--- config.mk ---
export PLATFORM = asap7
export DESIGN_NAME = dsp_mac_seq
export DESIGN_NICKNAME = d
export VERILOG_FILES = /design/src/rtl/dsp_ctrl_pkg.sv /design/src/rtl/dsp_tag_pipe.sv /design/src/rtl/dsp_mac_seq.sv
export SDC_FILE = /design/constraint.sdc
export NUM_CORES = 1
export LEC_CHECK = 0
export ABC_CLOCK_PERIOD_IN_PS = 340
export BUFFER_PORTS_ARGS = -buffer_cell BUFx2_ASAP7_75t_R
export CORE_MARGIN = 0.75
export CORE_UTILIZATION = 40
export CORNER = BC
export CTS_CLUSTER_DIAMETER = 15
export CTS_CLUSTER_SIZE = 16
export DETAILED_ROUTE_END_ITERATION = 8
export PLACE_DENSITY_LB_ADDON = 0.25
export SYNTH_ARGS = -nofsm -noshare
export SYNTH_HDL_FRONTEND = slang
export SYNTH_SLANG_ARGS = --single-unit
export TNS_END_PERCENT = 50
--- constraint.sdc ---
# times in ps, capacitances in fF
create_clock -name clk -period 340 [get_ports clk]
set_input_delay 34 -clock clk [delete_from_list [all_inputs] [get_ports clk]]
set_output_delay 34 -clock clk [all_outputs]
set_load 1 [all_outputs]
--- src/rtl/dsp_ctrl_pkg.sv ---
// rtl/dsp_ctrl_pkg.sv - OPMODE constants, FSM state and tag types for the DSP MAC sequencer
package dsp_ctrl_pkg;

  localparam logic [7:0] OPM_LOAD_M = 8'b0000_0001;
  localparam logic [7:0] OPM_ACC_M  = 8'b0000_1001;
  localparam logic [7:0] OPM_HOLD_P = 8'b0000_1000;

  typedef enum logic [1:0] {
    ST_IDLE,
    ST_ACCUM,
    ST_DRAIN,
    ST_HOLD
  } state_t;

  typedef struct packed {
    logic v;
    logic first;
    logic last;
    logic err;
  } tag_t;

  // Bubbles keep P; the first element of a vector overwrites it.
  function automatic logic [7:0] tag_opmode(input tag_t t);
    if (!t.v) return OPM_HOLD_P;
    return t.first ? OPM_LOAD_M : OPM_ACC_M;
  endfunction

endpackage

--- src/rtl/dsp_tag_pipe.sv ---
// rtl/dsp_tag_pipe.sv - fixed-depth shift register of element tags tracking the slice pipeline
module dsp_tag_pipe
  import dsp_ctrl_pkg::*;
#(
  parameter int DEPTH = 6
) (
  input  logic clk,
  input  logic rst_n,
  input  tag_t tag_in,
  output tag_t tap [DEPTH]
);

  tag_t stage_q [DEPTH];
  tag_t stage_d [DEPTH];

  always_comb begin
    stage_d[0] = tag_in;
    for (int i = 1; i < DEPTH; i++) begin
      stage_d[i] = stage_q[i-1];
    end
  end

  always_ff @(posedge clk or negedge rst_n) begin
    if (!rst_n) begin
      for (int i = 0; i < DEPTH; i++) begin
        stage_q[i] <= '0;
      end
    end else begin
      stage_q <= stage_d;
    end
  end

  assign tap = stage_q;

endmodule

--- src/rtl/dsp_mac_seq.sv ---
// rtl/dsp_mac_seq.sv - stream sequencer driving one DSP slice as a multiply-accumulate engine
module dsp_mac_seq
  import dsp_ctrl_pkg::*;
#(
  parameter int MUL_LAT = 3,
  parameter int MAX_LEN = 1024
) (
  input  logic                             clk,
  input  logic                             rst_n,
  input  logic                             s_valid,
  output logic                             s_ready,
  input  logic signed [17:0]               s_a,
  input  logic signed [17:0]               s_b,
  input  logic                             s_last,
  output logic                             m_valid,
  input  logic                             m_ready,
  output logic [47:0]                      m_data,
  output logic [$clog2(MAX_LEN+1)-1:0]     m_count,
  output logic                             m_err,
  output logic signed [17:0]               dsp_a,
  output logic signed [17:0]               dsp_b,
  output logic [17:0]                      dsp_d,
  output logic [47:0]                      dsp_c,
  output logic [7:0]                       dsp_opmode,
  output logic                             dsp_ce,
  output logic                             dsp_rst,
  input  logic [47:0]                      dsp_p
);

  localparam int CW    = $clog2(MAX_LEN + 1);
  localparam int DEPTH = MUL_LAT + 3;
  localparam int CAP   = MUL_LAT + 2;
  localparam int DW    = $clog2(MUL_LAT + 3);

  state_t                 state_q, state_d;
  logic                   dsp_rst_q, dsp_rst_d;
  logic                   en_q, en_d;
  logic signed [17:0]     dsp_a_q, dsp_a_d;
  logic signed [17:0]     dsp_b_q, dsp_b_d;
  logic [7:0]             opmode_q, opmode_d;
  logic [CW-1:0]          count_q, count_d;
  logic [DW-1:0]          drain_q, drain_d;
  logic [47:0]            m_data_q, m_data_d;
  logic [CW-1:0]          m_count_q, m_count_d;
  logic                   m_err_q, m_err_d;

  logic                   accept;
  logic                   first;
  logic                   force_last;
  logic                   cap;
  tag_t                   tag_in;
  tag_t                   tap [DEPTH];

  dsp_tag_pipe #(.DEPTH(DEPTH)) u_tags (
    .clk    (clk),
    .rst_n  (rst_n),
    .tag_in (tag_in),
    .tap    (tap)
  );

  always_ff @(posedge clk or negedge rst_n) begin
    if (!rst_n) begin
      state_q <= ST_IDLE;
      drain_q <= '0;
    end else begin
      state_q <= state_d;
      drain_q <= drain_d;
    end
  end

  always_comb begin
    state_d = state_q;
    drain_d = '0;
    case (state_q)
      ST_IDLE:  if (accept) state_d = tag_in.last ? ST_DRAIN : ST_ACCUM;
      ST_ACCUM: if (accept && tag_in.last) state_d = ST_DRAIN;
      ST_DRAIN: begin
        // Held until the last tag has left the P stage and been captured.
        if (drain_q == DW'(MUL_LAT + 2)) begin
          state_d = ST_HOLD;
        end else begin
          drain_d = drain_q + DW'(1);
        end
      end
      ST_HOLD:  if (m_ready) state_d = ST_IDLE;
      default:  state_d = ST_IDLE;
    endcase
  end

  always_comb begin
    s_ready = en_q && (state_q == ST_IDLE || state_q == ST_ACCUM);
    m_valid = (state_q == ST_HOLD);
  end

  always_comb begin
    accept     = s_valid && s_ready;
    first      = (state_q == ST_IDLE);
    count_d    = count_q;
    dsp_a_d    = dsp_a_q;
    dsp_b_d    = dsp_b_q;
    force_last = 1'b0;
    tag_in     = '0;
    if (accept) begin
      count_d    = first ? CW'(1) : count_q + CW'(1);
      force_last = !s_last && (count_d == CW'(MAX_LEN));
      dsp_a_d    = s_a;
      dsp_b_d    = s_b;
      tag_in.v     = 1'b1;
      tag_in.first = first;
      tag_in.last  = s_last || force_last;
      tag_in.err   = force_last;
    end

    opmode_d  = tag_opmode(tap[MUL_LAT]);
    dsp_rst_d = 1'b0;
    en_d      = !dsp_rst_q;

    cap       = tap[CAP].v && tap[CAP].last;
    m_data_d  = m_data_q;
    m_count_d = m_count_q;
    m_err_d   = m_err_q;
    if (cap) begin
      m_data_d  = dsp_p;
      m_count_d = count_q;
      m_err_d   = tap[CAP].err;
    end
  end

  always_ff @(posedge clk or negedge rst_n) begin
    if (!rst_n) begin
      dsp_rst_q <= 1'b1;
      en_q      <= 1'b0;
      dsp_a_q   <= '0;
      dsp_b_q   <= '0;
      opmode_q  <= OPM_HOLD_P;
      count_q   <= '0;
      m_data_q  <= '0;
      m_count_q <= '0;
      m_err_q   <= 1'b0;
    end else begin
      dsp_rst_q <= dsp_rst_d;
      en_q      <= en_d;
      dsp_a_q   <= dsp_a_d;
      dsp_b_q   <= dsp_b_d;
      opmode_q  <= opmode_d;
      count_q   <= count_d;
      m_data_q  <= m_data_d;
      m_count_q <= m_count_d;
      m_err_q   <= m_err_d;
    end
  end

  assign dsp_a      = dsp_a_q;
  assign dsp_b      = dsp_b_q;
  assign dsp_d      = '0;
  assign dsp_c      = '0;
  assign dsp_opmode = opmode_q;
  assign dsp_ce     = rst_n;
  assign dsp_rst    = dsp_rst_q;
  assign m_data     = m_data_q;
  assign m_count    = m_count_q;
  assign m_err      = m_err_q;

endmodule

==> impl_metrics.py, run 1 <==
metrics = {
    "timing": {
        "setup_viol": 0,
        "period_needed_ps": 226.6,
        "rsz0062_at_grt": "no",
        "worst_pin_slew_ps": 152.8,
        "whs_ps": 2.975,
        "relSlewSlack_pct": 52.26,
        "max_freq_mhz": 4414,
        "slew_violations": 0,
        "setup-tns-final_ps": 0,
        "post-route-period-util_pct": 66.64,
        "finClkSkew_ps": 4.324,
        "finalHoldViolations": 0,
    },
    "global_routing": {
        "grt-ovfl-total": 0,
        "grt_util_all_layers_pct": 8.157,
        "grt_pass1_vias": 5952,
        "grt_start_max_net_pins": 66,
        "grt_pass1_wl_um": 2832,
    },
    "clocking": {
        "tritoncts": "built",
        "post-cts-setup-buffers": 0,
        "htree_levels": 4,
        "root_buffer": "BUFx4",
        "insertion_delay_ps": 61,
        "cts_buffers": 17,
        "clk_pin_slew_ps": 12,
        "cts_buffer_depth": 2,
        "cts_sinks": 137,
    },
    "critical_path": {
        "crit_fanout": 33,
        "cp_cell_sequence": "INVx2 > OR3x1 > INVx1 > BUFx3 > AND2x2 > AO21x1",
        "arrival_ps": 271,
        "slowest_stage": "DFFASRHQNx1",
        "critPathMaxStageDelay_ps": 53,
        "path_buf_inv": 3,
        "cp.required_ps": 385,
        "startpoint_type": "flop",
        "regToRegSetupSlack_ps": 113,
        "r2r-end": "dsp_a[11]$_DFFE_PN0P_",
        "worstRegToRegCells": 6,
        "r2r-start": "state_q[1]$_DFFE_PN0P_",
        "crit_type": "reg -> reg",
        "crit_family": "buffers and inverters",
        "endpoint_kind": "flop",
    },
    "synthesis": {
        "ys_warn_count": 1,
        "yosys.cell_types.count": 28,
        "async_flop_share_pct": 100.0,
        "synth_fa_ha_area_share_pct": 0,
        "synth_area_per_cell_um2": 0.1426,
        "synth-simple-area-share_pct": 13.27,
        "synth_seq_cells": 137,
        "ys.flop_type": "DFFASRHQNx1",
        "synthXorXnorAreaFrac_pct": 0.1791,
        "synth_comb_area_leader": "buffers and inverters",
        "syn_inst": 628,
        "synth_area_um2": 89.54,
        "yosysSeqAreaShare_pct": 58.00,
        "synth_compound_area_share_pct": 13.81,
    },
    "power": {
        "p_per_area_nw_per_um2": 19500,
        "power_uw": 2350,
        "p_leak_uw": 0.05365,
        "ir_worst_vdd_uv": 4476,
    },
    "placed_design": {
        "dp.cells": 1040,
        "gp_congestion": 0.5361,
        "dpl.hpwl_um": 1248,
        "dpl_cell_area_um2": 108.7,
        "port-buffer-count": 190,
    },
    "floorplanning": {
        "die_w_um": 16.46,
        "die_h_um": 16.46,
        "start_util_pct": 40.45,
        "row_count": 55,
        "pin_count": 263,
        "fp.coreArea_um2": 221.3,
        "dieArea_um2": 271.0,
    },
    "layout": {
        "final_cells": 1163,
        "stdcell_area_um2": 120.6,
        "n_antenna_cell": 0,
        "final_cell_mix": "BUFx2 (282), DFFASRHQNx1 (137), TIEHIx1 (137)",
        "syn_to_final_growth_pct": 34.65,
        "layout_commonest_cell": "BUFx2",
        "layout.nets": 1129,
        "drive_gt1_share_pct": 41.79,
    },
    "drt": {
        "viasPerCell": 5.508,
        "first_pass_iters": 4,
        "drtAntennaViolNets": 0,
        "wire_per_inst_um": 1.551,
        "routed_wl_um": 1804,
        "vias": 6406,
        "drtIter0Drc": 169,
        "drc_errors": 0,
    },
    "status": {
        "status": "completed",
    },
    "run": {
        "drv_cap": 0,
    },
    "hold_path": {
        "hold_class": "in -> async",
    },
}
[tightest hold or removal path, cell delays in order]
cell	delay, ps
BUFx2	10
BUFx2	11
BUFx3	29
[Yosys cell counts (2+ instances only)]
cell | number | area, µm²
BUFx3 | 2 | 0.1750
OR2x2 | 8 | 0.6998
OA21x2 | 23 | 2.347
AND3x1 | 2 | 0.1750
OAI22x1 | 2 | 0.2916
AO21x1 | 87 | 7.611
OR5x1 | 3 | 0.3499
NAND2x1 | 17 | 1.487
OR4x1 | 3 | 0.3062
OA211x2 | 2 | 0.2333
AND2x2 | 84 | 7.348
NOR2x1 | 3 | 0.2624
OAI21x1 | 9 | 1.050
BUFx2 | 97 | 7.071
AOI21x1 | 3 | 0.3499
INVx1 | 126 | 5.511
DFFASRHQNx1 | 137 | 51.93
BUFx6f | 2 | 0.2916
OR3x1 | 9 | 0.7873
[cell families (layout without fill, tap and decap cells)]
group / count (synthesis) / count (layout)
buf+inv: 228 / 445
compound gates: 129 / 129
xor+xnor: 1 / 1
other cells: 2 / 210
simple gates: 131 / 131
flops: 137 / 137
[layout make-up]
| type | count | area [µm²] |
|---|---|---|
| Fill cell | 1183 | 100.8 |
| Sequential cell | 137 | 51.93 |
| Multi-Input combinational cell | 261 | 24.41 |
| Timing Repair Buffer | 286 | 21.05 |
| Tie cell | 210 | 9.185 |
| Inverter | 127 | 5.570 |
| Clock buffer | 24 | 4.505 |
| Tap cell | 110 | 3.208 |
| Clock inverter | 8 | 0.6998 |
[power breakdown]
part	internal, µW	switching, µW	total [µW]	leakage, µW
Combinational	407	364	771	0.0337
Clock	377	251	628	0.00473
Sequential	840	111	952	0.0152
Total	1620	726	2350	0.0536
[flip-flops by register name, summed over array words and instances (netlist names)]
signal / flops
m_data: 48
u_tags.tap: 21
dsp_a: 18
dsp_b: 18
count_q: 11
m_count: 11
drain_q: 3
dsp_opmode: 2
state_q: 2
dsp_rst: 1
en_q: 1
m_err: 1
[what timing repair did]
action | in CTS | in global routing
hold buffers | 91 | 0
gates resized for setup | 0 | 0
endpoints found under the hold margin | 128 | 0
[per-stage QoR]
step	setup slack [ps]	utilization, %
2_1_floorplan	160.4	-
3_3_place_gp	125.5	49.12
3_5_place_dp	120.9	49.12
4_1_cts	117.4	54.47
5_1_grt	105.0	54.47
6_report	113.4	54.47
[worst max path at each step]
stage                      startpoint                     end  slack [ps]  cells after the start
6_report       state_q[1]$_DFFE_PN0P_   dsp_a[11]$_DFFE_PN0P_         113                      6
5_1_grt        state_q[1]$_DFFE_PN0P_   dsp_a[16]$_DFFE_PN0P_         105                      6
4_1_cts        state_q[1]$_DFFE_PN0P_   dsp_a[16]$_DFFE_PN0P_         117                      6
3_5_place_dp   state_q[1]$_DFFE_PN0P_   dsp_a[16]$_DFFE_PN0P_         121                      6
3_3_place_gp   state_q[1]$_DFFE_PN0P_    dsp_a[7]$_DFFE_PN0P_         126                      6
2_1_floorplan  count_q[2]$_DFFE_PN0P_  count_q[9]$_DFFE_PN0P_         160                      5
[metal layers]
metal / up-vias / GRT usage [%] / wire, µm
M7: - / 0 / 0
M2: 3350 / 19.43 / 676
M5: 0 / 3.036 / 109
M4: 162 / 3.145 / 212
M3: 451 / 14.98 / 805
M1: 2443 / - / -
M6: 0 / 0 / 0
Power figures use the tool's default switching activity.
==> inputs of run 2 (changes only) <==
- ABC_AREA: not set -> 1
- ABC_CLOCK_PERIOD_IN_PS: 340 -> 220
- clock period: 340 -> 220 ps (I/O delays scaled with it)
==> impl_metrics.py, run 2 <==
metrics = {
    "synthesis": {
        "yosys.area.top_type": "DFFASRHQNx1",
        "async_flop_share_pct": 100.0,
        "synth_fa_ha_area_share_pct": 0,
        "syn_inst": 676,
        "synth_comb_area_leader": "simple AND/OR/NAND/NOR gates",
        "synth_area_um2": 93.34,
        "synth_area_per_cell_um2": 0.1381,
        "synth_top_area_share_pct": 55.64,
        "synth_area_leaders": "DFFASRHQNx1 (56%), AO21x1 (9.7%), BUFx2 (7.8%), NOR2x1 (7.3%), INVx1 (6.6%)",
        "synth_common_cells": "INVx1 (140), DFFASRHQNx1 (137), AO21x1 (104)",
        "ys.flop_type": "DFFASRHQNx1",
        "synth_seq_cells": 137,
        "yosysMostFrequentCell": "INVx1",
        "synth_compound_area_share_pct": 12.53,
        "synthXorXnorAreaFrac_pct": 0.1718,
        "yosys.cell_types.count": 27,
        "synth-simple-area-share_pct": 16.79,
        "ys_warn_count": 1,
        "yosysSeqAreaShare_pct": 55.64,
    },
    "floorplanning": {
        "dieArea_um2": 281.4,
        "die_w_um": 16.78,
        "fp.coreArea_um2": 230.2,
        "start_util_pct": 40.54,
        "die_h_um": 16.78,
        "pin_count": 263,
        "row_count": 56,
    },
    "timing": {
        "finalHoldViolations": 0,
        "relSlewSlack_pct": 74.09,
        "finClkSkew_ps": 3.640,
        "post-route-period-util_pct": 95.05,
        "period_needed_ps": 209.1,
        "setup_viol": 0,
        "max_freq_mhz": 4782,
        "setup-tns-final_ps": 0,
        "rsz0062_at_grt": "no",
        "worst_pin_slew_ps": 82.93,
        "slew_violations": 0,
        "whs_ps": 2.695,
    },
    "status": {
        "status": "completed",
    },
    "drt": {
        "m2_length_um": 757,
        "wl_m3_um": 943,
        "dr_wl_m4_um": 240,
        "drtAntennaViolNets": 0,
        "drc_errors": 0,
        "vias": 7377,
        "routed_wl_um": 2051,
        "wire_per_inst_um": 1.505,
        "first_pass_iters": 4,
        "viasPerCell": 5.412,
        "drtIter0Drc": 105,
    },
    "critical_path": {
        "cp.required_ps": 198,
        "crit_path_end": "s_ready",
        "crit_fanout": 39,
        "worstRegToRegCells": 10,
        "startpoint_type": "flop",
        "endpoint_kind": "primary output",
        "r2r-start": "count_q[0]$_DFFE_PN0P_",
        "crit_type": "reg -> out",
        "regToRegSetupSlack_ps": 13,
        "arrival_ps": 187,
        "critPathLaunch": "state_q[1]$_DFFE_PN0P_",
        "r2r-end": "state_q[0]$_DFFE_PN0P_",
    },
    "clocking": {
        "insertion_delay_ps": 62,
        "cts_buffers": 17,
        "cts_buffer_depth": 2,
        "tritoncts": "built",
        "htree_levels": 4,
        "root_buffer": "BUFx4",
        "clk_pin_slew_ps": 12,
        "cts_sinks": 137,
    },
    "power": {
        "ir_worst_vdd_uv": 7487,
        "p_leak_uw": 0.06246,
        "p_per_area_nw_per_um2": 25220,
    },
    "global_routing": {
        "grt_start_max_net_pins": 42,
        "grt-ovfl-total": 0,
        "grt_util_all_layers_pct": 9.008,
        "grt_pass1_vias": 7233,
        "grt_pass1_wl_um": 3344,
    },
    "layout": {
        "drive_gt1_share_pct": 39.65,
        "n_antenna_cell": 0,
        "largest_register_ff_count": 48,
        "fill_cells": 1222,
        "layout_commonest_cell": "BUFx2",
        "stdcell_area_um2": 136.7,
        "syn_to_final_growth_pct": 46.47,
        "final_cell_mix": "BUFx2 (410), INVx1 (140), DFFASRHQNx1 (137), TIEHIx1 (137), AO21x1 (104)",
        "layout.nets": 1327,
    },
    "run": {
        "drv_cap": 0,
    },
    "placed_design": {
        "port-buffer-count": 190,
        "gp_congestion": 0.5603,
        "dpl_cell_area_um2": 114.3,
        "dpl.hpwl_um": 1398,
    },
    "hold_path": {
        "hold_class": "in -> async",
    },
}
## run 2: changes by cell type after synthesis, sizes merged, moves of 17 or more
cell / before / now
AND2: 84 / 3
AND3: 2 / 42
AO21: 87 / 104
INV: 127 / 144
NOR2: 3 / 83
OA21: 23 / 5
## run 2: cells by family after synthesis
kind of cell / after synthesis
XOR/XNOR: 1
buffers and inverters: 245
AO/OA/AOI/OAI: 126
AND/OR/NAND/NOR: 165
flip-flops: 137
other: 2
## run 2: worst max-delay path, stage by stage (launching register included)
cell,delay [ps]
DFFASRHQNx1,46
INVx2,14
NOR2x2,10
BUFx10,20
BUFx6f,21
## run 2: area by class of cell
cell class	count	area [µm²]	area share, %
tie	210	9.185	6.719
sequential	137	51.93	37.99
clock buffer	19	3.835	2.805
timing repair buffer	436	32.57	23.82
multi-input combinational	292	27.64	20.22
inverter	144	6.357	4.650
clock inverter	13	1.925	1.408
tap	112	3.266	2.389
## run 2: worst min-delay path by stage
stage                          endpoint  slack [ps]  cells after the start
3_3_place_gp             en_q$_DFF_PN0_          29                      0
3_5_place_dp             en_q$_DFF_PN0_          30                      0
5_1_grt            dsp_b[0]$_DFFE_PN0P_           2                      5
4_1_cts            dsp_a[0]$_DFFE_PN0P_           3                      5
6_report       u_tags.tap[14]$_DFF_PN0_           3                      4
2_1_floorplan   dsp_opmode[3]$_DFF_PN1_          -4                      0
## run 2: where the power goes
group	internal, µW	total, µW	switching [µW]
Sequential	1100	1250	151
Clock	533	966	433
Combinational	683	1230	547
Total	2320	3450	1130
## run 2: per-layer routing
metal	vias to the layer above	global-route usage, %	share of wire, %
M1	2892	-	-
M2	3798	20.43	37
M3	528	17.28	46
M4	159	3.628	12
M5	0	3.288	5.3
M6	0	0	0
M7	-	0	0
## run 2: what timing repair did
item,CTS,global route
endpoints found under the setup margin,1,1
setup buffers,1,2
hold endpoints to repair,112,0
hold buffers,222,0
cloned,0,0
resized for setup,4,4
## run 2: stage by stage
stage	worst slack [ps]	utilization (%)	power [µW]	std cells
2_1_floorplan	21.03	-	1928	884
5_1_grt	3.405	59.38	3570	1363
6_report	10.88	59.38	3447	1363
3_5_place_dp	16.69	49.63	2277	1106
3_3_place_gp	17.53	49.63	2270	1106
4_1_cts	2.583	59.22	3448	1361
==> inputs of run 3 (changes only) <==
- ABC_CLOCK_PERIOD_IN_PS: 220 -> 190
- clock period: 220 -> 190 ps (I/O delays scaled with it)
==> impl_metrics.py, run 3 (synthesized netlist as in run 2, its figures left out) <==
metrics = {
    "placed_design": {
        "pre_cts_ws_ps": -6.988,
        "port-buffer-count": 190,
        "gp_congestion": 0.5287,
        "dpl.hpwl_um": 1384,
        "dpl_cell_area_um2": 115.6,
    },
    "run": {
        "drv_cap": 0,
    },
    "drt": {
        "vias": 7567,
        "first_pass_iters": 4,
        "drtAntennaViolNets": 0,
        "wire_per_inst_um": 1.519,
        "routed_wl_um": 2124,
        "m2_length_um": 782,
        "drtIter0Drc": 171,
        "drc_errors": 0,
        "dr_wl_m4_um": 233,
        "wl_m3_um": 1005,
        "viasPerCell": 5.413,
    },
    "clocking": {
        "insertion_delay_ps": 63,
        "root_buffer": "BUFx4",
        "tritoncts": "built",
        "cts_sinks": 137,
        "cts_buffers": 17,
        "htree_levels": 4,
        "clk_pin_slew_ps": 13,
        "cts_buffer_depth": 2,
    },
    "timing": {
        "period_needed_ps": 193.6,
        "rsz0062_at_grt": "yes",
        "finalHoldViolations": 1,
        "max_freq_mhz": 5165,
        "finClkSkew_ps": 4.590,
        "setup_viol": 4,
        "relSlewSlack_pct": 73.01,
        "post-route-period-util_pct": 101.9,
        "worst_pin_slew_ps": 86.37,
        "setup-tns-final_ps": -10.08,
        "fin_ws_ps": -3.599,
        "slew_violations": 0,
        "whs_ps": -0.1693,
    },
    "floorplanning": {
        "row_count": 56,
        "dieArea_um2": 281.4,
        "die_h_um": 16.78,
        "start_util_pct": 40.54,
        "pin_count": 263,
        "fp.coreArea_um2": 230.2,
        "die_w_um": 16.78,
    },
    "critical_path": {
        "crit_fanout": 5,
        "cp_cell_sequence": "NOR2x1 > NAND2x2 > NOR2x2 > NOR2x1 > NAND2x2 > NAND2x1 > NOR2x1 > NAND2x1 > OAI21x1 > NOR2x2",
        "crit_type": "reg -> reg",
        "critPathMaxStageDelay_ps": 44,
        "cp_common_cell": "NOR2x1",
        "endpoint_kind": "flop",
        "arrival_ps": 240,
        "startpoint_type": "flop",
        "cp.required_ps": 236,
        "slowest_stage": "DFFASRHQNx1",
    },
    "status": {
        "violations": "hold timing, setup timing",
        "status": "complete, but fails checks",
    },
    "power": {
        "p_per_area_nw_per_um2": 28810,
        "p_clk_share_pct": 27.6,
        "comb_power_share_pct": 36.7,
        "ir_worst_vdd_uv": 10270,
        "p_int_uw": 2703,
        "p_sw_uw": 1352,
        "p_sw_share_pct": 33.34,
        "pwr-share-seq_pct": 35.7,
        "power_uw": 4055,
        "p_leak_uw": 0.06624,
    },
    "layout": {
        "stdcell_area_um2": 140.7,
        "final_cell_mix": "BUFx2 (420), INVx1 (140), DFFASRHQNx1 (137), TIEHIx1 (137), AO21x1 (104)",
        "layout.nets": 1362,
        "largest_register_ff_count": 48,
        "drive_gt1_share_pct": 41.45,
        "fill_cells": 1177,
        "n_antenna_cell": 0,
        "syn_to_final_growth_pct": 50.78,
        "layout_commonest_cell": "BUFx2",
    },
    "global_routing": {
        "grt-ovfl-total": 0,
        "grt_pass1_vias": 7464,
        "grt_util_all_layers_pct": 9.332,
        "grt_start_max_net_pins": 65,
        "grt_pass1_wl_um": 3462,
    },
    "hold_path": {
        "hold_class": "in -> async",
    },
}
[run 3: cell types whose count changed in the layout (fill, tap and decap cells not counted), moves of 2 or more]
cell          previous run  this run
BUFx3                   20        39
CKINVDCx6p67             1         4
BUFx6f                   5         8
BUFx4                    1         3
INVx5                    6         4
BUFx2                  410       420
[run 3: area by class of cell]
cell class	instances	area [µm²]	area share, %
clock inverters	14	2.785	1.979
tie cells	210	9.185	6.526
well taps	112	3.266	2.321
flip-flops and latches	137	51.93	36.90
multi-input cells	292	27.83	19.78
inverters	144	6.357	4.517
repair buffers	471	35.78	25.42
clock buffers	18	3.601	2.559
[run 3: timing repair]
item,4_1_cts,5_1_grt
setup buffers,6,6
endpoints found under the setup margin,13,34
hold buffers,227,6
pin swaps,5,4
gates cloned,2,0
resized for setup,6,8
hold endpoints to repair,169,6
[run 3: per-stage QoR]
stage | instances | util [%]
finish | 1398 | 61.13
global placement | 1119 | 50.23
CTS | 1386 | 60.63
detailed placement | 1119 | 50.23
floorplan | 884 | -
global route | 1398 | 61.13
[run 3: path summary, 6_finish.rpt]
path / start / to / slack (ps) / cells past startpoint
min: rst_n / state_q[1]$_DFFE_PN0P_ / -0.2 / 4
min in group clk: s_valid / u_tags.tap[22]$_DFF_PN0_ / 3 / 4
min reg2reg: u_tags.tap[8]$_DFF_PN0_ / u_tags.tap[4]$_DFF_PN0_ / 27 / 1
max in group asynchronous: rst_n / dsp_opmode[3]$_DFF_PN1_ / 144 / 4
max reg2reg: count_q[3]$_DFFE_PN0P_ / state_q[0]$_DFFE_PN0P_ / -4 / 10
max: count_q[3]$_DFFE_PN0P_ / state_q[0]$_DFFE_PN0P_ / -4 / 10
[run 3: critical path: cells and delay by family (launching register included)]
family	cells	cell delay, ps
AO/OA/AOI/OAI	1	13
AND/OR/NAND/NOR	9	119
flip-flops	1	44
[run 3: power by group through the flow]
stage / clock network, µW / logic, µW / registers, µW
2_1_floorplan: 0 / 778 / 1450
3_3_place_gp: 0 / 1190 / 1460
3_5_place_dp: 0 / 1190 / 1470
4_1_cts: 1140 / 1460 / 1450
5_1_grt: 1170 / 1570 / 1460
6_report: 1120 / 1490 / 1450
[run 3: routing by layer]
metal  vias to the layer above  global-route usage (%)  share of wire, %
M1                        2961                       -                 -
M3                         516                   18.49                47
M2                        3941                   21.00                37
M4                         149                   3.460                11
M5                           0                   3.086               4.8
M6                           0                       0                 0
M7                           -                       0                 0
